===== src/rtl/tile_map_scheduler.sv =====
// Live Bomberman tile map: draw read port, collision queries, blast marking and burn-out sweep.
// Build option: define BLAST_PIERCE_EN to let blast arms pass through bricks.
module tile_map_scheduler #(
    parameter int ROWS         = 11,
    parameter int COLS         = 17,
    parameter int BLAST_RADIUS = 2,
    parameter int BURN_FRAMES  = 30
) (
    input  logic       clk,
    input  logic       resetN,
    input  logic       startOfFrame,
    input  logic [3:0] drawRow,
    input  logic [4:0] drawCol,
    output logic [1:0] drawTile,
    input  logic       qReq,
    input  logic [3:0] qRow,
    input  logic [4:0] qCol,
    output logic       qAck,
    output logic [1:0] qTile,
    input  logic       blastReq,
    input  logic [3:0] blastRow,
    input  logic [4:0] blastCol,
    output logic       blastBusy,
    output logic       blastDone,
    output logic [7:0] bricksLeft
);

    localparam logic [1:0] T_EMPTY  = 2'b00;
    localparam logic [1:0] T_PILLAR = 2'b01;
    localparam logic [1:0] T_BRICK  = 2'b10;
    localparam logic [1:0] T_BURN   = 2'b11;

    localparam logic [2:0] S_IDLE   = 3'd0;
    localparam logic [2:0] S_CENTER = 3'd1;
    localparam logic [2:0] S_ARM    = 3'd2;
    localparam logic [2:0] S_DONE   = 3'd3;
    localparam logic [2:0] S_SWEEP  = 3'd4;

    localparam int STEP_W = $clog2(BLAST_RADIUS + 1);
    localparam int BURN_W = $clog2(BURN_FRAMES + 1);

`ifdef BLAST_PIERCE_EN
    localparam bit PIERCE = 1'b1;
`else
    localparam bit PIERCE = 1'b0;
`endif

    function automatic logic [1:0] reset_tile(input int r, input int c);
        if ((r % 2 == 0) && (c % 2 == 0))
            return T_PILLAR;
        if ((r % 2 == 1) && (c % 2 == 1) && !(r == 1 && c == 1) && !(r == ROWS - 2 && c == COLS - 2))
            return T_BRICK;
        return T_EMPTY;
    endfunction

    function automatic int count_bricks();
        int n;
        n = 0;
        for (int r = 0; r < ROWS; r++)
            for (int c = 0; c < COLS; c++)
                if (reset_tile(r, c) == T_BRICK) n++;
        return n;
    endfunction

    localparam int INIT_BRICKS = count_bricks();

    logic [1:0]        map_q [ROWS][COLS];
    logic [2:0]        state_q, state_d;
    logic [3:0]        bomb_row_q, bomb_row_d;
    logic [4:0]        bomb_col_q, bomb_col_d;
    logic [1:0]        dir_q, dir_d;
    logic [STEP_W-1:0] step_q, step_d;
    logic              marked_q, marked_d;
    logic [3:0]        sw_row_q, sw_row_d;
    logic [4:0]        sw_col_q, sw_col_d;
    logic [BURN_W-1:0] burn_q, burn_d;
    logic              burn_act_q, burn_act_d;
    logic [7:0]        bricks_q, bricks_d;
    logic [1:0]        draw_q;
    logic              qack_q, qack_d;
    logic [1:0]        qtile_q, qtile_d;

    logic              wr_en;
    logic [3:0]        wr_row;
    logic [4:0]        wr_col;
    logic [1:0]        wr_val;

    logic [7:0]        tgt_row, tgt_col;
    logic              tgt_in;
    logic [1:0]        tgt_tile;
    logic              q_in, bomb_in;

    // Tile reached by the current arm step; off-map reads as a pillar so the arm stops.
    always_comb begin
        tgt_row = 8'(bomb_row_q);
        tgt_col = 8'(bomb_col_q);
        case (dir_q)
            2'd0:    tgt_row = 8'(bomb_row_q) - 8'(step_q);
            2'd1:    tgt_row = 8'(bomb_row_q) + 8'(step_q);
            2'd2:    tgt_col = 8'(bomb_col_q) - 8'(step_q);
            default: tgt_col = 8'(bomb_col_q) + 8'(step_q);
        endcase
        tgt_in   = (tgt_row < 8'(ROWS)) && (tgt_col < 8'(COLS));
        tgt_tile = tgt_in ? map_q[tgt_row[3:0]][tgt_col[4:0]] : T_PILLAR;
    end

    assign q_in    = (qRow < 4'(ROWS)) && (qCol < 5'(COLS));
    assign bomb_in = (bomb_row_q < 4'(ROWS)) && (bomb_col_q < 5'(COLS));

    always_comb begin
        // NOTE: every next-state signal gets its default first so no path leaves it unassigned (no latches).
        state_d    = state_q;
        bomb_row_d = bomb_row_q;
        bomb_col_d = bomb_col_q;
        dir_d      = dir_q;
        step_d     = step_q;
        marked_d   = marked_q;
        sw_row_d   = sw_row_q;
        sw_col_d   = sw_col_q;
        burn_d     = burn_q;
        burn_act_d = burn_act_q;
        bricks_d   = bricks_q;
        qack_d     = 1'b0;
        qtile_d    = qtile_q;
        wr_en      = 1'b0;
        wr_row     = tgt_row[3:0];
        wr_col     = tgt_col[4:0];
        wr_val     = T_BURN;

        if (startOfFrame && (burn_q != '0) && (state_q != S_SWEEP))
            burn_d = burn_q - BURN_W'(1);

        case (state_q)
            S_IDLE: begin
                if (burn_act_q && (burn_q == '0)) begin
                    state_d    = S_SWEEP;
                    burn_act_d = 1'b0;
                    sw_row_d   = '0;
                    sw_col_d   = '0;
                end else if (blastReq) begin
                    state_d    = S_CENTER;
                    bomb_row_d = blastRow;
                    bomb_col_d = blastCol;
                    marked_d   = 1'b0;
                end else if (qReq && !qack_q) begin
                    // The requester still holds qReq during the ack cycle; serve it only once.
                    qack_d  = 1'b1;
                    qtile_d = q_in ? map_q[qRow][qCol] : T_PILLAR;
                end
            end
            S_CENTER: begin
                state_d = S_ARM;
                dir_d   = 2'd0;
                step_d  = STEP_W'(1);
                wr_row  = bomb_row_q;
                wr_col  = bomb_col_q;
                if (bomb_in && (map_q[bomb_row_q][bomb_col_q] == T_BRICK)) begin
                    wr_en    = 1'b1;
                    marked_d = 1'b1;
                end
            end
            S_ARM: begin
                if (tgt_tile == T_BRICK) begin
                    wr_en    = 1'b1;
                    marked_d = 1'b1;
                end
                if ((tgt_tile == T_PILLAR) || ((tgt_tile == T_BRICK) && !PIERCE) ||
                    (step_q == STEP_W'(BLAST_RADIUS))) begin
                    step_d = STEP_W'(1);
                    dir_d  = dir_q + 2'd1;
                    if (dir_q == 2'd3)
                        state_d = S_DONE;
                end else begin
                    step_d = step_q + STEP_W'(1);
                end
            end
            S_DONE: begin
                state_d = S_IDLE;
                if (marked_q) begin
                    burn_d     = BURN_W'(BURN_FRAMES);
                    burn_act_d = 1'b1;
                end
            end
            S_SWEEP: begin
                wr_row = sw_row_q;
                wr_col = sw_col_q;
                wr_val = T_EMPTY;
                if (map_q[sw_row_q][sw_col_q] == T_BURN) begin
                    wr_en = 1'b1;
                    if (bricks_q != 8'd0)
                        bricks_d = bricks_q - 8'd1;
                end
                if (sw_col_q == 5'(COLS - 1)) begin
                    sw_col_d = '0;
                    if (sw_row_q == 4'(ROWS - 1)) begin
                        sw_row_d = '0;
                        state_d  = S_IDLE;
                    end else begin
                        sw_row_d = sw_row_q + 4'd1;
                    end
                end else begin
                    sw_col_d = sw_col_q + 5'd1;
                end
            end
            default: state_d = S_IDLE;
        endcase
    end

    // NOTE: the map must reload its default layout on reset, so it is held in flops, not an inferred RAM.
    always_ff @(posedge clk or negedge resetN) begin
        if (!resetN) begin
            for (int r = 0; r < ROWS; r++)
                for (int c = 0; c < COLS; c++)
                    map_q[r][c] <= reset_tile(r, c);
        end else if (wr_en) begin
            map_q[wr_row][wr_col] <= wr_val;
        end
    end

    // NOTE: state registers use non-blocking assignments so every flop samples pre-edge values.
    always_ff @(posedge clk or negedge resetN) begin
        if (!resetN) begin
            state_q    <= S_IDLE;
            bomb_row_q <= '0;
            bomb_col_q <= '0;
            dir_q      <= '0;
            step_q     <= STEP_W'(1);
            marked_q   <= 1'b0;
            sw_row_q   <= '0;
            sw_col_q   <= '0;
            burn_q     <= '0;
            burn_act_q <= 1'b0;
            bricks_q   <= 8'(INIT_BRICKS);
            draw_q     <= T_EMPTY;
            qack_q     <= 1'b0;
            qtile_q    <= T_EMPTY;
        end else begin
            state_q    <= state_d;
            bomb_row_q <= bomb_row_d;
            bomb_col_q <= bomb_col_d;
            dir_q      <= dir_d;
            step_q     <= step_d;
            marked_q   <= marked_d;
            sw_row_q   <= sw_row_d;
            sw_col_q   <= sw_col_d;
            burn_q     <= burn_d;
            burn_act_q <= burn_act_d;
            bricks_q   <= bricks_d;
            draw_q     <= ((drawRow < 4'(ROWS)) && (drawCol < 5'(COLS))) ? map_q[drawRow][drawCol] : T_EMPTY;
            qack_q     <= qack_d;
            qtile_q    <= qtile_d;
        end
    end

    assign drawTile   = draw_q;
    assign qAck       = qack_q;
    assign qTile      = qtile_q;
    assign blastBusy  = (state_q != S_IDLE);
    assign blastDone  = (state_q == S_DONE);
    assign bricksLeft = bricks_q;

endmodule


===== config.mk =====
export PLATFORM = ihp-sg13g2
export DESIGN_NAME = tile_map_scheduler
export DESIGN_NICKNAME = d
export VERILOG_FILES = /design/src/rtl/tile_map_scheduler.sv
export SDC_FILE = /design/constraint.sdc
export NUM_CORES = 2
export LEC_CHECK = 0
export ABC_AREA = 1
export BUFFER_PORTS_ARGS = -buffer_cell sg13g2_buf_2
export CAP_MARGIN = 20
export CORE_MARGIN = 24
export CORE_UTILIZATION = 60
export CTS_CLUSTER_DIAMETER = 150
export DETAILED_ROUTE_END_ITERATION = 16
export GPL_TIMING_DRIVEN = 0
export MAX_ROUTING_LAYER = Metal4
export PLACE_DENSITY = 0.75
export SLEW_MARGIN = 20
export SYNTH_ARGS = -nofsm -noshare
export SYNTH_HDL_FRONTEND = slang
export SYNTH_SLANG_ARGS = --single-unit

===== constraint.sdc =====
create_clock -name clk -period 4.7 [get_ports clk]
set_input_delay 0.94 -clock clk [delete_from_list [all_inputs] [get_ports clk]]
set_output_delay 0.94 -clock clk [all_outputs]
set_load 0.02 [all_outputs]

Word-level counts from Yosys, hierarchy flattened --
Cells that the tools add are included. W data, S select, Z words.
Word-level totals: output and inout port bits 15, flip-flop bits (word level) 419, input bits 32, logic and storage cells 387
Cells by class: mux-type cells 80, reductions and logical operators 34, eq/ne operators 26, bitwise gates (word level) 14, magnitude comparators 22, $add $sub $neg 10
Operator list (count):
- $bmux W34 S4 | 5
- $bwmux W374 | 1
- $mux W34 | 11
- $demux W34 S4 | 1
- $bmux W2 S5 | 5
- $ge A6 B6 Y1 const B | 6
- $not A5 Y6 | 6
- $mux W2 | 17
- $pmux W8 S2 | 2
- $ge A5 B5 Y1 const B | 6
- $not A4 Y5 | 6
- $mux W5 | 5
- $pmux W5 S2 | 2
- $mux W3 | 6
- $ne A2 B2 Y1 const B | 9
- $pmux W4 S2 | 2
- $lt A5 B5 Y1 const B | 3
- $mux W1 | 13
- $eq A2 B2 Y1 const B | 6
- $lt A4 B4 Y1 const B | 3
- $mux W4 | 3
- $pmux W3 S4 | 1
- $reduce_and A3 Y1 | 4
- $logic_and A1 B1 Y1 | 11
- other kinds (39) | 52

Logic depth before layout (Yosys ltp) --
depth in word-level cells 15, mapped depth 32

Worst setup path after synthesis --
OpenSTA, ideal clock, no wires.
path type in2reg, start in qRow[0], end reg qtile_q[0] (netlist: qTile[0]), stages on the path 14, setup time 0.129 ns, path slack 2.138 ns, required time 4.571 ns, data arrival time 2.433 ns, path through buf_1 > inv_1 > buf_1 > buf_1 > buf_1 > buf_1 > a21oi_1 > o21ai_1 > a21oi_1 > nor4_1 > nand2b_1 > nand3_1 > nand3_1 > a22oi_1
On the way: word-level cells in the longest chain between the ends 8, elaborated cells on any way between the ends 10, classes of those cells order compare (1); mux (7); bitwise (1); reduce/logical (1)
RTL lines:
- from (decl) | line 16 | input logic [3:0] qRow,
- $not A4 Y5 (implied by the code) | line 148 | qtile_d = q_in ? map_q[qRow][qCol] : T_PILLAR;
- $bmux W34 S4 | line 148
- $mux W34 (implied by the code) (2 in series) | line 148
- $bmux W2 S5 | line 148
- $mux W2 (implied by the code) (2 in series) | line 148
- $mux W2 * | line 148
- to (signal assigned) | line 251 | qtile_q <= qtile_d;
- to (decl) | line 81 | logic [1:0] qtile_q, qtile_d;
Every way passes the cells marked *; elsewhere a longest branch is shown, timed or not. The select of a mux whose other input is x is not followed. A chain may end at the register's enable or synchronous reset.

Worst setup path after layout --
Ends and elaborated chain as after synthesis.

==> results summary <==
The routed design uses 77700 microns of Metal4 wire. The relative slew slack came out at 58.5%. The max-fanout violation count is 0. For this run, the top clock speed supported by timing is 0.199 GHz. The global route total overflow is 0.

The critical path class is in -> reg. The cell area power density is 338 nW/um^2. The per-instance average area after synthesis is 11.5 sq um. The cell area after placement came out at 55400 sq um. The portion of total power attributed to sequential cells came out at 22.5%. The initial cell density of the core is 60.9%. Among all flip-flop cells after synthesis, the most frequent one is sg13g2_dfrbpq_1. The total number of clock tree sinks came out at 324. The most common cell after layout, fill and taps aside is sg13g2_nand2_1.

The core region is 85900 sq um. The die extent in y is 343 microns. The first TritonRoute pass finished after 17 iterations. The worst hold path begins at bricksLeft[1].

The register bit total from synthesis came out at 324. The final instance area is 58200 sq um. The cell depth of the worst flop-to-flop path came out at 29. The share of the core filled with cells is 67.8%.

Ranked by total cell area, the synthesized netlist is headed by sg13g2_dfrbpq_1 30%, sg13g2_nand2_1 13%, sg13g2_o21ai_1 9.0%. The final layout contains routed wiring with a total length of 299000 microns. The die area came out at 118000 sq um.

The slack of the critical path came out at -0.316 ns. The distinct cell type count after synthesis came out at 35. The I/O pin count came out at 47.

The post-synth net total came out at 4567. The worst register-to-register path ends at map_q[332]. The critical path required time came out at 4.95 ns. The worst supply voltage drop on vdd is 19.8 mV. The net count of the finished layout is 5036.

For this design, the slowest cell found on the critical path is sg13g2_o21ai_1. STA classifies the critical path endpoint as a flip-flop. The cell-internal power came out at 9.36 mW.

Dividing the final minimum period by the clock period gives 107%. The transition time at the pin with the least slew margin came out at 1.04 ns. On the critical path the largest part of the delay comes from buffers and inverters.

The min-delay analysis places its worst path in the category reg -> reg. The clock tree root driver cell is sg13g2_buf_16. The number of well taps came out at 0. The final reports fail on DRC, setup timing.

The cell area after technology mapping came out at 52300 sq um. The overall fraction of global-route tracks in use came out at 43.9%. The layout cell share with drive strength beyond 1 is 7.84%. The startpoint kind of the worst setup timing path is an input pin.

In this run the number of H-tree levels came out at 3. The worst reg2reg path startpoint is sw_row_q[0]. The switching power total is 10.3 mW. The number of warnings issued by yosys came out at 1. The synthesized instance count is 4535.

TritonCTS built the clock tree. The routed design could run at a clock period as short as 5.02 ns. The total number of vias came out at 44500. The final-report max-slew violation count is 0. The latest clock arrival within the worst-skew pair came out at 0.38 ns. The clock edge transition at the registers on the reported setup and hold paths came out at 0.03 ns.

Along the worst hold path, the cell count comes to 1. The total number of placement rows is 77. The port buffer count is 33.

Global routing used 54.3% of the available Metal3 tracks. The portion of total power attributed to combinational logic is 63.5%. The largest total area in the synthesized netlist belongs to sg13g2_dfrbpq_1. The DRC violation total after the first TritonRoute iteration is 12600. In the detailed route, the total length drawn on Metal3 is 138000 microns. For this run, the slowest stage of the critical path takes 0.55 ns. The maximum number of buffers from clock root to sink came out at 3.

The busiest layer in global routing is Metal2. The count of final hold-check violations came out at 0. The area fraction of the dominant cell type after synthesis is 30.3%. The setup skew after layout came out at 0.0770 ns.

The endpoint arrival time on the critical path came out at 5.27 ns. The Metal2 usage is 59.8%. The die extent in x is 343 microns. The setup slack of the worst register-to-register path came out at -0.18 ns. The cell that appears most often on the critical path is sg13g2_buf_1. For this run, global-route usage on Metal4 was measured as 14.9%. In the routed design, unresolved DRC markers number 683. The number of buffers added by the clock tree synthesis step is 50. The routed length per placed instance came out at 59.6 microns. The static leakage came out at 2000 nW. The detailed router put a total of 83500 microns of wire on Metal2.

The fraction of power spent switching nets came out at 52.5%. The critical path goes through buf_2 -> buf_1 -> buf_1 -> inv_1 -> buf_1 -> buf_1 -> buf_1 -> buf_1 -> buf_1 -> buf_1 -> o21ai_1 -> a221oi_1 -> o21ai_1 -> nand3_1 -> nand3_1 -> nand4_1 -> nand3_1 -> nand3_1 -> a22oi_1. Detailed placement ended at an HPWL of 235000 microns. The top cell types in the final layout, fill and taps aside, are 906 x sg13g2_nand2_1, 690 x sg13g2_buf_1, 519 x sg13g2_o21ai_1.

The initial antenna violation count came to 4. The pin count of the biggest net entering global routing is 9. Tracing the worst setup path back leads to its startpoint at qRow[0]. The via count of the first global-routing pass came to 37200. For hold timing, the worst endpoint is bricksLeft[1]. The max-capacitance violation count is 0. The number of routed nets with antenna violations is 0. After detailed routing, the number of vias per cell comes to 8.88. The number of fillers in the final layout came out at 4675.

Setup violations remaining at the end of the flow were counted as 37. The count of buffer and inverter cells on the critical path came out at 10. The flow ran to the end, but the final reports show violations. The fraction of the yosys area taken by sequential cells is 30.3%. The share of total power dissipated in the clock network is 14.0%.

The maximum fanout along the worst path is 8. The area added between synthesis and finish is 11.2%. After clock tree synthesis, the flow added hold-fix buffers numbering 0.

The first-pass GRT wire length came out at 385000 microns. The final weighted congestion in routability-driven placement came out at 1.02.
[synthesized netlist by cell type, types with 15 or more instances]
cell type and instances:
sg13g2_dfrbpq_1 324, sg13g2_nor2b_1 21, sg13g2_buf_8 36, sg13g2_a21o_1 25, sg13g2_nand2_1 906, sg13g2_a21oi_1 509
sg13g2_nor2_2 44, sg13g2_nand4_1 168, sg13g2_nand2b_1 29, sg13g2_buf_4 47, sg13g2_buf_1 356, sg13g2_nand3_1 414
sg13g2_inv_1 417, sg13g2_buf_2 69, sg13g2_nand2_2 15, sg13g2_nor3_1 89, sg13g2_o21ai_1 519, sg13g2_a22oi_1 135
sg13g2_nand3b_1 21, sg13g2_a221oi_1 86, sg13g2_nor2_1 224
[per-stage QoR]
step	std cells	setup TNS, ns	setup WS [ns]	total power, mW	hold slack (ns)
finish	5013	-3.28	-0.316	19.7	0.286
floorplan	4535	0	2.14	10.1	0.260
global route	5013	-0.0229	-0.0163	19.3	0.309
global placement	4568	-120.41	-0.558	13.9	0.272
detailed placement	4948	-36.44	-0.777	15.1	0.278
CTS	5006	0	0.00418	17.8	0.288
[flip-flops by register name (all words and copies together) (netlist names)]
signal and flops:
map_q 279, bricksLeft 8, bomb_col_q 5, burn_q 5, sw_col_q 5, bomb_row_q 4, sw_row_q 4, state_q 3
dir_q 2, drawTile 2, qTile 2, step_q 2, burn_act_q 1, marked_q 1, qAck 1
[logic make-up after synthesis]
logic type,share of synthesized area (%)
buffers and inverters,14.2
flip-flops,30.3
AND/OR/NAND/NOR,31.3
XOR/XNOR,0.333
multiplexers,0.0347
AO/OA/AOI/OAI,23.8
[worst max path at each step]
| stage | end | slack [ns] | cells past startpoint |
|---|---|---|---|
| 6_report | qTile[0] | -0.32 | 19 |
| 5_1_grt | map_q[324] | -0.02 | 38 |
| 4_1_cts | map_q[324] | 0.004 | 36 |
| 3_5_place_dp | map_q[324] | -0.78 | 34 |
| 3_3_place_gp | map_q[230] | -0.56 | 1 |
| 2_1_floorplan | qTile[0] | 2.14 | 14 |
[area by class of cell]
| type | instances | area, sq um | share of cell area (%) |
|---|---|---|---|
| Multi-Input combinational cell | 3262 | 29000 | 49.9 |
| Sequential cell | 324 | 15900 | 27.3 |
| Buffer | 514 | 5030 | 8.64 |
| Timing Repair Buffer | 417 | 3240 | 5.57 |
| Clock buffer | 57 | 2590 | 4.44 |
| Inverter | 435 | 2430 | 4.17 |
| Antenna cell | 3 | 16.3 | 0.0280 |
| Clock inverter | 1 | 10.9 | 0.0187 |
[routing by layer]
layer	up-vias	share of wire, %
Metal5	-	0
Metal4	0	26
Metal3	7767	46
Metal2	20200	28
Metal1	16600	-
[power by group through the flow]
| stage | combinational (mW) | clock [mW] | sequential [mW] |
|---|---|---|---|
| after detailed placement | 10.6 | 0 | 4.43 |
| after CTS | 10.7 | 2.67 | 4.41 |
| final | 12.5 | 2.76 | 4.44 |
| after global routing | 12.1 | 2.78 | 4.44 |
| after floorplan | 5.78 | 0 | 4.35 |
| after global placement | 9.48 | 0 | 4.47 |
[timing repair]
action,in CTS,in global routing
setup buffers,0,4
gates resized for setup,27,38
pin swaps,0,6
hold endpoints to repair,0,0
setup endpoints to repair,134,100
cloned,0,0
(Power assumes the default switching activity.)
